==> src/rtl/lvds_tx_pixel_packer_if.sv <==
// Pixel-in / word-pair-out bundle for lvds_tx_pixel_packer.
// The master drives pixels and the downstream ready; the slave is the packer.
interface lvds_tx_pixel_packer_if;
  logic [23:0] I_pix_data;
  logic        I_hs;
  logic        I_vs;
  logic        I_de;
  logic        I_valid;
  logic        O_ready;
  logic [27:0] O_lvds_a_data;
  logic [27:0] O_lvds_b_data;
  logic        O_word_valid;
  logic        I_word_ready;

  modport master (
    output I_pix_data, I_hs, I_vs, I_de, I_valid, I_word_ready,
    input  O_ready, O_lvds_a_data, O_lvds_b_data, O_word_valid
  );

  modport slave (
    input  I_pix_data, I_hs, I_vs, I_de, I_valid, I_word_ready,
    output O_ready, O_lvds_a_data, O_lvds_b_data, O_word_valid
  );
endinterface

==> src/rtl/lvds_tx_pixel_packer.sv <==
// Pairs incoming pixels into dual-channel 4x7-bit LVDS lane words (VESA or JEIDA).
// Optional macro LVDS_TX_BIST_EN adds I_bist_en and a counter test pattern.
module lvds_tx_pixel_packer #(
  parameter int MAP_JEIDA = 0,
  parameter int SWAP_AB   = 0
) (
  input  logic I_clk_1x,
  input  logic I_rst_n,
`ifdef LVDS_TX_BIST_EN
  input  logic I_bist_en,
`endif
  lvds_tx_pixel_packer_if.slave bus,
  output logic O_pair_err
);

  typedef enum logic {EVEN, ODD} state_e;

  state_e      state_q, state_d;
  logic [23:0] held_pix_q;
  logic        held_hs_q, held_vs_q, held_de_q;
  logic [27:0] a_q, b_q, a_d, b_d;
  logic        word_valid_q, pair_err_q, run_q;
  logic        xfer, load, de_rise, err_d;
  logic [27:0] even_word, odd_word;
`ifdef LVDS_TX_BIST_EN
  logic [7:0]  bist_cnt_q;
`endif

  // Lane n occupies [7n+6:7n]; returns {lane3, lane2, lane1, lane0}.
  function automatic logic [27:0] map_pixel(input logic [23:0] pix,
                                            input logic hs, input logic vs,
                                            input logic de);
    logic [7:0] r, g, b;
    r = pix[23:16];
    g = pix[15:8];
    b = pix[7:0];
    if (MAP_JEIDA != 0)
      map_pixel = {1'b0, b[1:0], g[1:0], r[1:0],
                   de, vs, hs, b[7:4],
                   b[3:2], g[7:3],
                   g[2], r[7:2]};
    else
      map_pixel = {1'b0, b[7:6], g[7:6], r[7:6],
                   de, vs, hs, b[5:2],
                   b[1:0], g[5:1],
                   g[0], r[5:0]};
  endfunction

  // run_q keeps O_ready low until the first clock after reset release.
  assign bus.O_ready       = run_q & (~word_valid_q | bus.I_word_ready);
  assign xfer              = bus.I_valid & bus.O_ready;
  assign bus.O_lvds_a_data = a_q;
  assign bus.O_lvds_b_data = b_q;
  assign bus.O_word_valid  = word_valid_q;
  assign O_pair_err        = pair_err_q;

  assign even_word = map_pixel(held_pix_q, held_hs_q, held_vs_q, held_de_q);
  assign odd_word  = map_pixel(bus.I_pix_data, bus.I_hs, bus.I_vs, bus.I_de);

  // NOTE: every always_comb output gets a default before any branch, so no path can infer a latch.
  always_comb begin
    state_d = state_q;
    load    = 1'b0;
    de_rise = 1'b0;
    err_d   = 1'b0;
    a_d     = '0;
    b_d     = '0;
    unique case (state_q)
      EVEN: if (xfer) state_d = ODD;
      ODD: if (xfer) begin
        load = 1'b1;
        if (!held_de_q && bus.I_de) begin
          // Active video starts: flush the blank pixel alone, new pixel becomes even.
          de_rise = 1'b1;
          a_d     = even_word;
          b_d     = even_word;
        end else begin
          state_d = EVEN;
          err_d   = (held_de_q ^ bus.I_de) | (held_vs_q ^ bus.I_vs);
          if (SWAP_AB != 0) begin
            a_d = odd_word;
            b_d = even_word;
          end else begin
            a_d = even_word;
            b_d = odd_word;
          end
        end
      end
    endcase
`ifdef LVDS_TX_BIST_EN
    if (load && I_bist_en) begin
      a_d   = map_pixel({3{bist_cnt_q}}, 1'b0, 1'b0, 1'b1);
      b_d   = a_d;
      err_d = 1'b0;
    end
`endif
  end

  // NOTE: sequential state uses non-blocking assignments so all flops sample the same pre-edge values.
  always_ff @(posedge I_clk_1x or negedge I_rst_n) begin
    if (!I_rst_n) state_q <= EVEN;
    else          state_q <= state_d;
  end

  // NOTE: the held pixel is reset too, so a reset mid-pair leaves no stale data behind.
  always_ff @(posedge I_clk_1x or negedge I_rst_n) begin
    if (!I_rst_n) begin
      run_q        <= 1'b0;
      held_pix_q   <= '0;
      held_hs_q    <= 1'b0;
      held_vs_q    <= 1'b0;
      held_de_q    <= 1'b0;
      a_q          <= '0;
      b_q          <= '0;
      word_valid_q <= 1'b0;
      pair_err_q   <= 1'b0;
    end else begin
      run_q <= 1'b1;
      if (xfer && (state_q == EVEN || de_rise)) begin
        held_pix_q <= bus.I_pix_data;
        held_hs_q  <= bus.I_hs;
        held_vs_q  <= bus.I_vs;
        held_de_q  <= bus.I_de;
      end
      if (load) begin
        a_q          <= a_d;
        b_q          <= b_d;
        word_valid_q <= 1'b1;
      end else if (bus.I_word_ready) begin
        word_valid_q <= 1'b0;
      end
      if (err_d) pair_err_q <= 1'b1;
    end
  end

`ifdef LVDS_TX_BIST_EN
  always_ff @(posedge I_clk_1x or negedge I_rst_n) begin
    if (!I_rst_n)                bist_cnt_q <= '0;
    else if (load && I_bist_en)  bist_cnt_q <= bist_cnt_q + 8'd1;
  end
`endif

endmodule

==> src/flat_wrapper.sv <==
// flat-port wrapper written by rule: the top's interface ports become plain ports
module lvds_tx_pixel_packer_flat 
#(
  parameter int MAP_JEIDA = 0,
  parameter int SWAP_AB   = 0
)
  (I_clk_1x, I_rst_n, O_pair_err, bus_I_pix_data, bus_I_hs, bus_I_vs, bus_I_de, bus_I_valid, bus_I_word_ready, bus_O_ready, bus_O_lvds_a_data, bus_O_lvds_b_data, bus_O_word_valid);
  lvds_tx_pixel_packer_if bus_i ();
  input  logic I_clk_1x;
  input  logic I_rst_n;
  output logic O_pair_err;
  input wire logic [$bits(bus_i.I_pix_data)-1:0] bus_I_pix_data;
  input wire logic [$bits(bus_i.I_hs)-1:0] bus_I_hs;
  input wire logic [$bits(bus_i.I_vs)-1:0] bus_I_vs;
  input wire logic [$bits(bus_i.I_de)-1:0] bus_I_de;
  input wire logic [$bits(bus_i.I_valid)-1:0] bus_I_valid;
  input wire logic [$bits(bus_i.I_word_ready)-1:0] bus_I_word_ready;
  output wire logic [$bits(bus_i.O_ready)-1:0] bus_O_ready;
  output wire logic [$bits(bus_i.O_lvds_a_data)-1:0] bus_O_lvds_a_data;
  output wire logic [$bits(bus_i.O_lvds_b_data)-1:0] bus_O_lvds_b_data;
  output wire logic [$bits(bus_i.O_word_valid)-1:0] bus_O_word_valid;
  assign bus_i.I_pix_data = bus_I_pix_data;
  assign bus_i.I_hs = bus_I_hs;
  assign bus_i.I_vs = bus_I_vs;
  assign bus_i.I_de = bus_I_de;
  assign bus_i.I_valid = bus_I_valid;
  assign bus_i.I_word_ready = bus_I_word_ready;
  assign bus_O_ready = bus_i.O_ready;
  assign bus_O_lvds_a_data = bus_i.O_lvds_a_data;
  assign bus_O_lvds_b_data = bus_i.O_lvds_b_data;
  assign bus_O_word_valid = bus_i.O_word_valid;
  lvds_tx_pixel_packer #(.MAP_JEIDA(MAP_JEIDA), .SWAP_AB(SWAP_AB)) u_core (.I_clk_1x(I_clk_1x), .I_rst_n(I_rst_n), .bus(bus_i), .O_pair_err(O_pair_err));
endmodule
==> config.mk <==
export PLATFORM = asap7
export DESIGN_NAME = lvds_tx_pixel_packer_flat
export DESIGN_NICKNAME = d
export VERILOG_FILES = /design/src/rtl/lvds_tx_pixel_packer_if.sv /design/src/rtl/lvds_tx_pixel_packer.sv /design/src/flat_wrapper.sv
export SDC_FILE = /design/constraint.sdc
export NUM_CORES = 1
export LEC_CHECK = 0
export BUFFER_PORTS_ARGS = -buffer_cell BUFx2_ASAP7_75t_R
export CORE_UTILIZATION = 50
export CORNER = BC
export DETAILED_ROUTE_END_ITERATION = 12
export HOLD_SLACK_MARGIN = 2.0
export PLACE_DENSITY = 0.77
export RECOVER_POWER = 50
export SLEW_MARGIN = 25
export SYNTH_ARGS = -nofsm -noshare
export SYNTH_HDL_FRONTEND = slang
export SYNTH_SLANG_ARGS = --single-unit
==> constraint.sdc <==
# times in ps, capacitances in fF
create_clock -name I_clk_1x -period 160 [get_ports I_clk_1x]
set_input_delay 48 -clock I_clk_1x [delete_from_list [all_inputs] [get_ports I_clk_1x]]
set_output_delay 48 -clock I_clk_1x [all_outputs]
set_load 10 [all_outputs]
==> impl_metrics.tcl, run 1 <==
set metrics [dict create \
    wl_per_cell_um 1.88 \
    seq_area_frac_synth_pct 55.4 \
    cp_max_fo 2 \
    cts-root-buf "BUFx4" \
    wirelength_um 1390 \
    rows 39 \
    grt_pass1_vias 4309 \
    cts_buffers 9 \
    power_density_nw_per_um2 62600 \
    final_max_slew_viol_count 0 \
    dieHeight_um 12.8 \
    cts_hold_buf 0 \
    cts.path.max_buffers 2 \
    final_nets 684 \
    drtIter0Drc 137 \
    synth_area_leaders "DFFASRHQNx1 55%, NAND2x1 8.3%, AOI21x1 5.2%" \
    start_util_pct 51.4 \
    htree_levels 3 \
    yosys-top-cells-count "85 x DFFASRHQNx1, 60 x INVx1, 55 x NAND2x1" \
    synth_cell_types 26 \
    violations "negative setup slack" \
    core_um2 113 \
    grt_max_degree 25 \
    cts.sinks 85 \
    setup_viol 138 \
    synthToLayoutAreaGrowth_pct 52.5 \
    post-dp-hpwl_um 818 \
    gp_congestion 0.555 \
    synth_seq_cells 85 \
    synth.most_common_cell "DFFASRHQNx1" \
    hold_viol 0 \
    reg2reg_depth 8 \
    dpl-instance-area_um2 71.3 \
    grt_usage_pct 10.1 \
    status "finished, violations left" \
    ys.flop_type "DFFASRHQNx1" \
    diodes 0 \
    fin_hold_ws_ps 4.32 \
    grt_pass1_wl_um 2110 \
    wl_m2_um 433 \
    synth_top_area_share_pct 55.4 \
    layout_min_cycle_time_ps 203 \
    vias_per_cell 6.24 \
    crit_type "reg2out" \
    netlist_area_um2 58.1 \
    leakage_nw 53.2 \
    critPathArrivalTime_ps 155 \
    die_area_um2 163 \
    rsz0062_at_grt "true" \
    clk_pin_slew_ps 19 \
    fmax_ghz 4.93 \
    layout-drive-gt1-share_pct 51.8 \
    tightest_slew_ps 71.5 \
    crit_path_end_kind "primary output" \
    fin_ws_ps -42.7 \
    wl_m3_um 738 \
    worstSetupStartpointType "flip-flop" \
    drc 0 \
    grt_overflow 0 \
    final_area_um2 88.6 \
    hp-class "in2async" \
    synthCells 376 \
    detailroute.wirelength.m4_um 155 \
    cts_tree "done" \
    post-route-period-util_pct 127 \
    avgSynthCellArea_um2 0.155 \
    io_pins 90 \
    max_slew_margin_pct 77.6 \
    ys_warn_count 1 \
    ant_nets 0 \
    clock_skew_ps 3.55 \
    ir_drop_mv 30.4 \
    placedCellCount 632 \
    die_w_um 12.8 \
    drt-pass1-iter-count 4 \
    async_flop_share_pct 100 \
    routed-via-count 4596 \
    instances_no_fill 736 \
    io_buffers 87 \
    yosysTopAreaCell "DFFASRHQNx1" \
    required_ps 112 \
    insertion_delay_ps 48 \
    power_mw 5.55 \
    cap_violations 0 \
]
==> through the flow <==
stage,utilization [%],TNS [ps],setup WS [ps]
after global placement,63.0,-1319,-25.0
final,78.3,-1972,-42.7
after CTS,75.8,-1358,-42.6
after floorplan,-,-129,-3.12
after global routing,78.3,-2477,-48.9
after detailed placement,63.0,-1387,-27.0
==> cell usage in the layout (no fill, tap or decap), types with 3 or more instances in the layout <==
cell type,netlist,routed
TIEHIx1,1,86
DFFASRHQNx1,85,85
BUFx6f,3,81
BUFx3,7,78
NAND2x1,55,55
INVx1,60,39
BUFx2,12,36
OA21x2,28,28
OA211x2,26,26
AOI21x1,26,26
AO21x2,24,24
INVx2,0,21
NOR2x1,28,16
NOR2x2,0,12
BUFx12f,3,12
BUFx4,0,9
BUFx8,0,4
AO21x1,3,3
==> sequential cells by signal, summed over array words and instances, names as in the netlist <==
name,cells
u_core.held_de_q,1
u_core.bus.O_word_valid,1
u_core.O_pair_err,1
u_core.bus.O_lvds_b_data,27
u_core.held_hs_q,1
u_core.bus.O_lvds_a_data,27
u_core.held_pix_q,24
u_core.state_q,1
u_core.held_vs_q,1
u_core.run_q,1
==> what timing repair did <==
| action | CTS | global route |
|---|---|---|
| pin swaps | 25 | 5 |
| setup endpoints to repair | 119 | 139 |
| cloned | 12 | 2 |
| setup buffers | 55 | 20 |
| gates resized for setup | 223 | 35 |
==> critical path, cell delays in order (launching register included) <==
cell and delay (ps):
DFFASRHQNx1 45, OR2x2 20, BUFx3 14, AND2x4 14, BUFx12f 14
==> cells by family (layout without fill, tap and decap cells) <==
kind of cell             Yosys count  count (layout)  share of synthesized area (%)
AND/OR/NAND/NOR                   91              91                           13.9
XOR/XNOR                           1               1                          0.276
AO/OA/AOI/OAI                    110             110                           20.7
adder cells (fa/ha/maj)            1               1                          0.226
other                              2              88                          0.150
buffers and inverters             86             282                           9.38
flip-flops                        85              85                           55.4
==> metal layers <==
metal,share of wire (%),GRT usage (%),up-vias
M7,0,0,-
M6,0,0,0
M5,4.3,3.41,0
M4,11,3.23,71
M3,53,20.9,348
M2,31,22.0,2522
M1,-,-,1655
==> final timing paths <==
| path | start | to | slack [ps] |
|---|---|---|---|
| max | u_core.bus.O_word_valid$_DFFE_PN0P_ | bus_O_ready | -43 |
| min | I_rst_n | u_core.bus.O_lvds_b_data[17]$_DFFE_PN0P_ | 4 |
| max reg2reg | u_core.bus.O_word_valid$_DFFE_PN0P_ | u_core.held_pix_q[10]$_DFFE_PN0P_ | -26 |
| min reg2reg | u_core.bus.O_lvds_b_data[4]$_DFFE_PN0P_ | u_core.bus.O_lvds_b_data[4]$_DFFE_PN0P_ | 49 |
| max in group asynchronous | I_rst_n | u_core.held_pix_q[17]$_DFFE_PN0P_ | 88 |
| min in group I_clk_1x | bus_I_pix_data[0] | u_core.held_pix_q[0]$_DFFE_PN0P_ | 14 |
==> power by group <==
| part | total [mW] | internal (mW) | switching (mW) | leakage (nW) |
|---|---|---|---|---|
| Clock | 0.535 | 0.262 | 0.273 | 1.47 |
| Combinational | 3.33 | 1.61 | 1.72 | 41.6 |
| Sequential | 1.68 | 1.37 | 0.313 | 10.2 |
| Total | 5.55 | 3.24 | 2.31 | 53.2 |
==> cell type report <==
cell class / count / area [um2]
well taps: 78 / 2.27
clock inverters: 2 / 0.175
tie cells: 88 / 3.85
clock buffers: 14 / 1.69
multi-input cells: 203 / 21.2
fillers: 442 / 24.5
inverters: 60 / 2.93
flip-flops and latches: 85 / 32.2
repair buffers: 206 / 24.3
Power figures use the tool's default switching activity.
==> run 2: changes to the inputs <==
--- a/config.mk
+++ b/config.mk
@@ -6,11 +6,12 @@
 export NUM_CORES = 1
 export LEC_CHECK = 0
 export BUFFER_PORTS_ARGS = -buffer_cell BUFx2_ASAP7_75t_R
-export CORE_UTILIZATION = 50
+export CORE_UTILIZATION = 52
 export CORNER = BC
+export CTS_BUF_LIST = BUFx8_ASAP7_75t_R
 export DETAILED_ROUTE_END_ITERATION = 12
 export HOLD_SLACK_MARGIN = 2.0
-export PLACE_DENSITY = 0.77
+export PLACE_DENSITY = 0.8
 export RECOVER_POWER = 50
 export SLEW_MARGIN = 25
 export SYNTH_ARGS = -nofsm -noshare
==> constraint.sdc (replaced) <==
# times in ps, capacitances in fF
create_clock -name I_clk_1x -period 160 [get_ports I_clk_1x]
set_input_delay 48 -clock I_clk_1x [delete_from_list [all_inputs] [get_ports I_clk_1x]]
set_output_delay 48 -clock I_clk_1x [all_outputs]
set_load 5 [all_outputs]
==> run 2 against run 1 <==
  * The run still ends with negative setup slack unresolved
  * First-iteration DRC count down 26%
  * Clock skew shrank 1.1 ps
  * Final cell count shrank 4.9%
  * Combinational power shrank 32%
  * Clock-buffer cell count shrank 4
  * Critical endpoint unchanged
  * Highest routed layer unchanged
==> impl_metrics.tcl, run 2 (synthesis results as in run 1) <==
set metrics [dict create \
    status "finished, violations left" \
    violations "negative setup slack" \
    crit_path_end_kind "primary output" \
    vias_per_cell 6.09 \
    post-dp-hpwl_um 783 \
    fin_hold_ws_ps 12.3 \
    insertion_delay_ps 40 \
    grt_pass1_wl_um 1890 \
    cts-root-buf "BUFx8" \
    setup_viol 88 \
    worstSetupStartpointType "flip-flop" \
    ant_nets 0 \
    clk_pin_slew_ps 13 \
    io_pins 90 \
    power_mw 4.47 \
    grt_overflow 0 \
    cts_buffers 9 \
    synthToLayoutAreaGrowth_pct 37.5 \
    drc 0 \
    drt-pass1-iter-count 3 \
    max_stage_delay_ps 43 \
    rows 38 \
    crit_type "reg2out" \
    start_util_pct 53.8 \
    clock_skew_ps 2.45 \
    seq_area_um2 32.2 \
    reg2reg_depth 7 \
    cts_hold_buf 0 \
    rsz0062_at_grt "true" \
    nFillCells 512 \
    cts.sinks 85 \
    required_ps 112 \
    dpl-instance-area_um2 70.6 \
    dp_slack_ps -24.5 \
    layout_common_cells "112 x BUFx3, 86 x TIEHIx1, 85 x DFFASRHQNx1" \
    htree_levels 3 \
    multi_input_area_um2 20.7 \
    diodes 0 \
    final_nets 651 \
    die_area_um2 158 \
    tightest_slew_ps 100 \
    post-route-period-util_pct 121 \
    leakage_nw 42.6 \
    cts.path.max_buffers 2 \
    dieHeight_um 12.6 \
    die_w_um 12.6 \
    fmax_ghz 5.15 \
    layout_min_cycle_time_ps 194 \
    cap_violations 0 \
    core_um2 108 \
    critPathArrivalTime_ps 146 \
    worstPathCellList "OR2x2 -> BUFx3 -> AND2x4 -> BUFx6f" \
    gp_congestion 0.544 \
    power_density_nw_per_um2 56000 \
    grt_pass1_vias 3998 \
    layout-drive-gt1-share_pct 44.4 \
    wl_per_cell_um 1.72 \
    routed-via-count 4261 \
    wirelength_um 1200 \
    hold_viol 0 \
    final_common_cell "BUFx3" \
    io_buffers 87 \
    setup-tns-final_ps -1023 \
    fin_ws_ps -34.2 \
    ir_drop_mv 27.1 \
    cp_max_fo 3 \
    final_area_um2 79.9 \
    grt_usage_pct 9.07 \
    max_slew_margin_pct 68.7 \
    final_max_slew_viol_count 0 \
    cts_tree "done" \
    drtIter0Drc 101 \
    grt_max_degree 31 \
    slowest_stage "DFFASRHQNx1" \
    hp-class "in2async" \
]
## run 2: repair_timing
action,4_1_cts,5_1_grt
endpoints found under the setup margin,94,139
resized for setup,65,37
pin swaps,8,12
gates cloned,7,2
setup buffers,36,18
## run 2: where the power goes
group / leakage [nW] / switching [mW] / internal [mW]
combinational: 30.6 / 1.11 / 1.14
sequential: 10.2 / 0.266 / 1.38
clock: 1.73 / 0.279 / 0.296
total: 42.6 / 1.66 / 2.82
## run 2: area by class of cell
class,instances,share of cell area (%)
Inverter,60,3.34
Multi-Input combinational cell,204,25.9
Tie cell,88,4.82
Clock inverter,5,0.420
Tap cell,76,2.77
Sequential cell,85,40.3
Timing Repair Buffer,172,20.2
Clock buffer,10,2.19
## run 2: final timing paths
check | end | slack (ps) | startpoint
worst max-delay path | bus_O_ready | -34 | u_core.bus.O_word_valid$_DFFE_PN0P_
worst min-delay path | u_core.bus.O_lvds_a_data[14]$_DFFE_PN0P_ | 12 | I_rst_n
worst max register to register | u_core.bus.O_lvds_b_data[16]$_DFFE_PN0P_ | -22 | u_core.bus.O_word_valid$_DFFE_PN0P_
worst min register to register | u_core.bus.O_lvds_b_data[3]$_DFFE_PN0P_ | 49 | u_core.bus.O_lvds_b_data[3]$_DFFE_PN0P_
max in group asynchronous | u_core.bus.O_lvds_a_data[0]$_DFFE_PN0P_ | 73 | I_rst_n
min in group I_clk_1x | u_core.held_pix_q[0]$_DFFE_PN0P_ | 23 | bus_I_pix_data[0]
## run 2: metal layers
| metal | up-vias | wire length, um | GRT usage [%] |
|---|---|---|---|
| M1 | 1591 | - | - |
| M2 | 2348 | 418 | 20.4 |
| M3 | 262 | 615 | 18.1 |
| M4 | 60 | 119 | 2.47 |
| M5 | 0 | 49 | 3.79 |
| M6 | 0 | 0 | 0 |
| M7 | - | 0 | 0 |
## run 2: stage by stage
stage	std cells	utilization (%)
2_1_floorplan	462	-
3_3_place_gp	624	65.3
3_5_place_dp	624	65.3
4_1_cts	682	72.0
5_1_grt	700	74.0
6_report	700	74.0
## run 2: worst max-delay path, delay by kind of cell, from the launching register on
| kind | cells | cell delay [ps] |
|---|---|---|
| buffers and inverters | 2 | 28 |
| DFF | 1 | 43 |
| and+or+nand+nor | 2 | 34 |
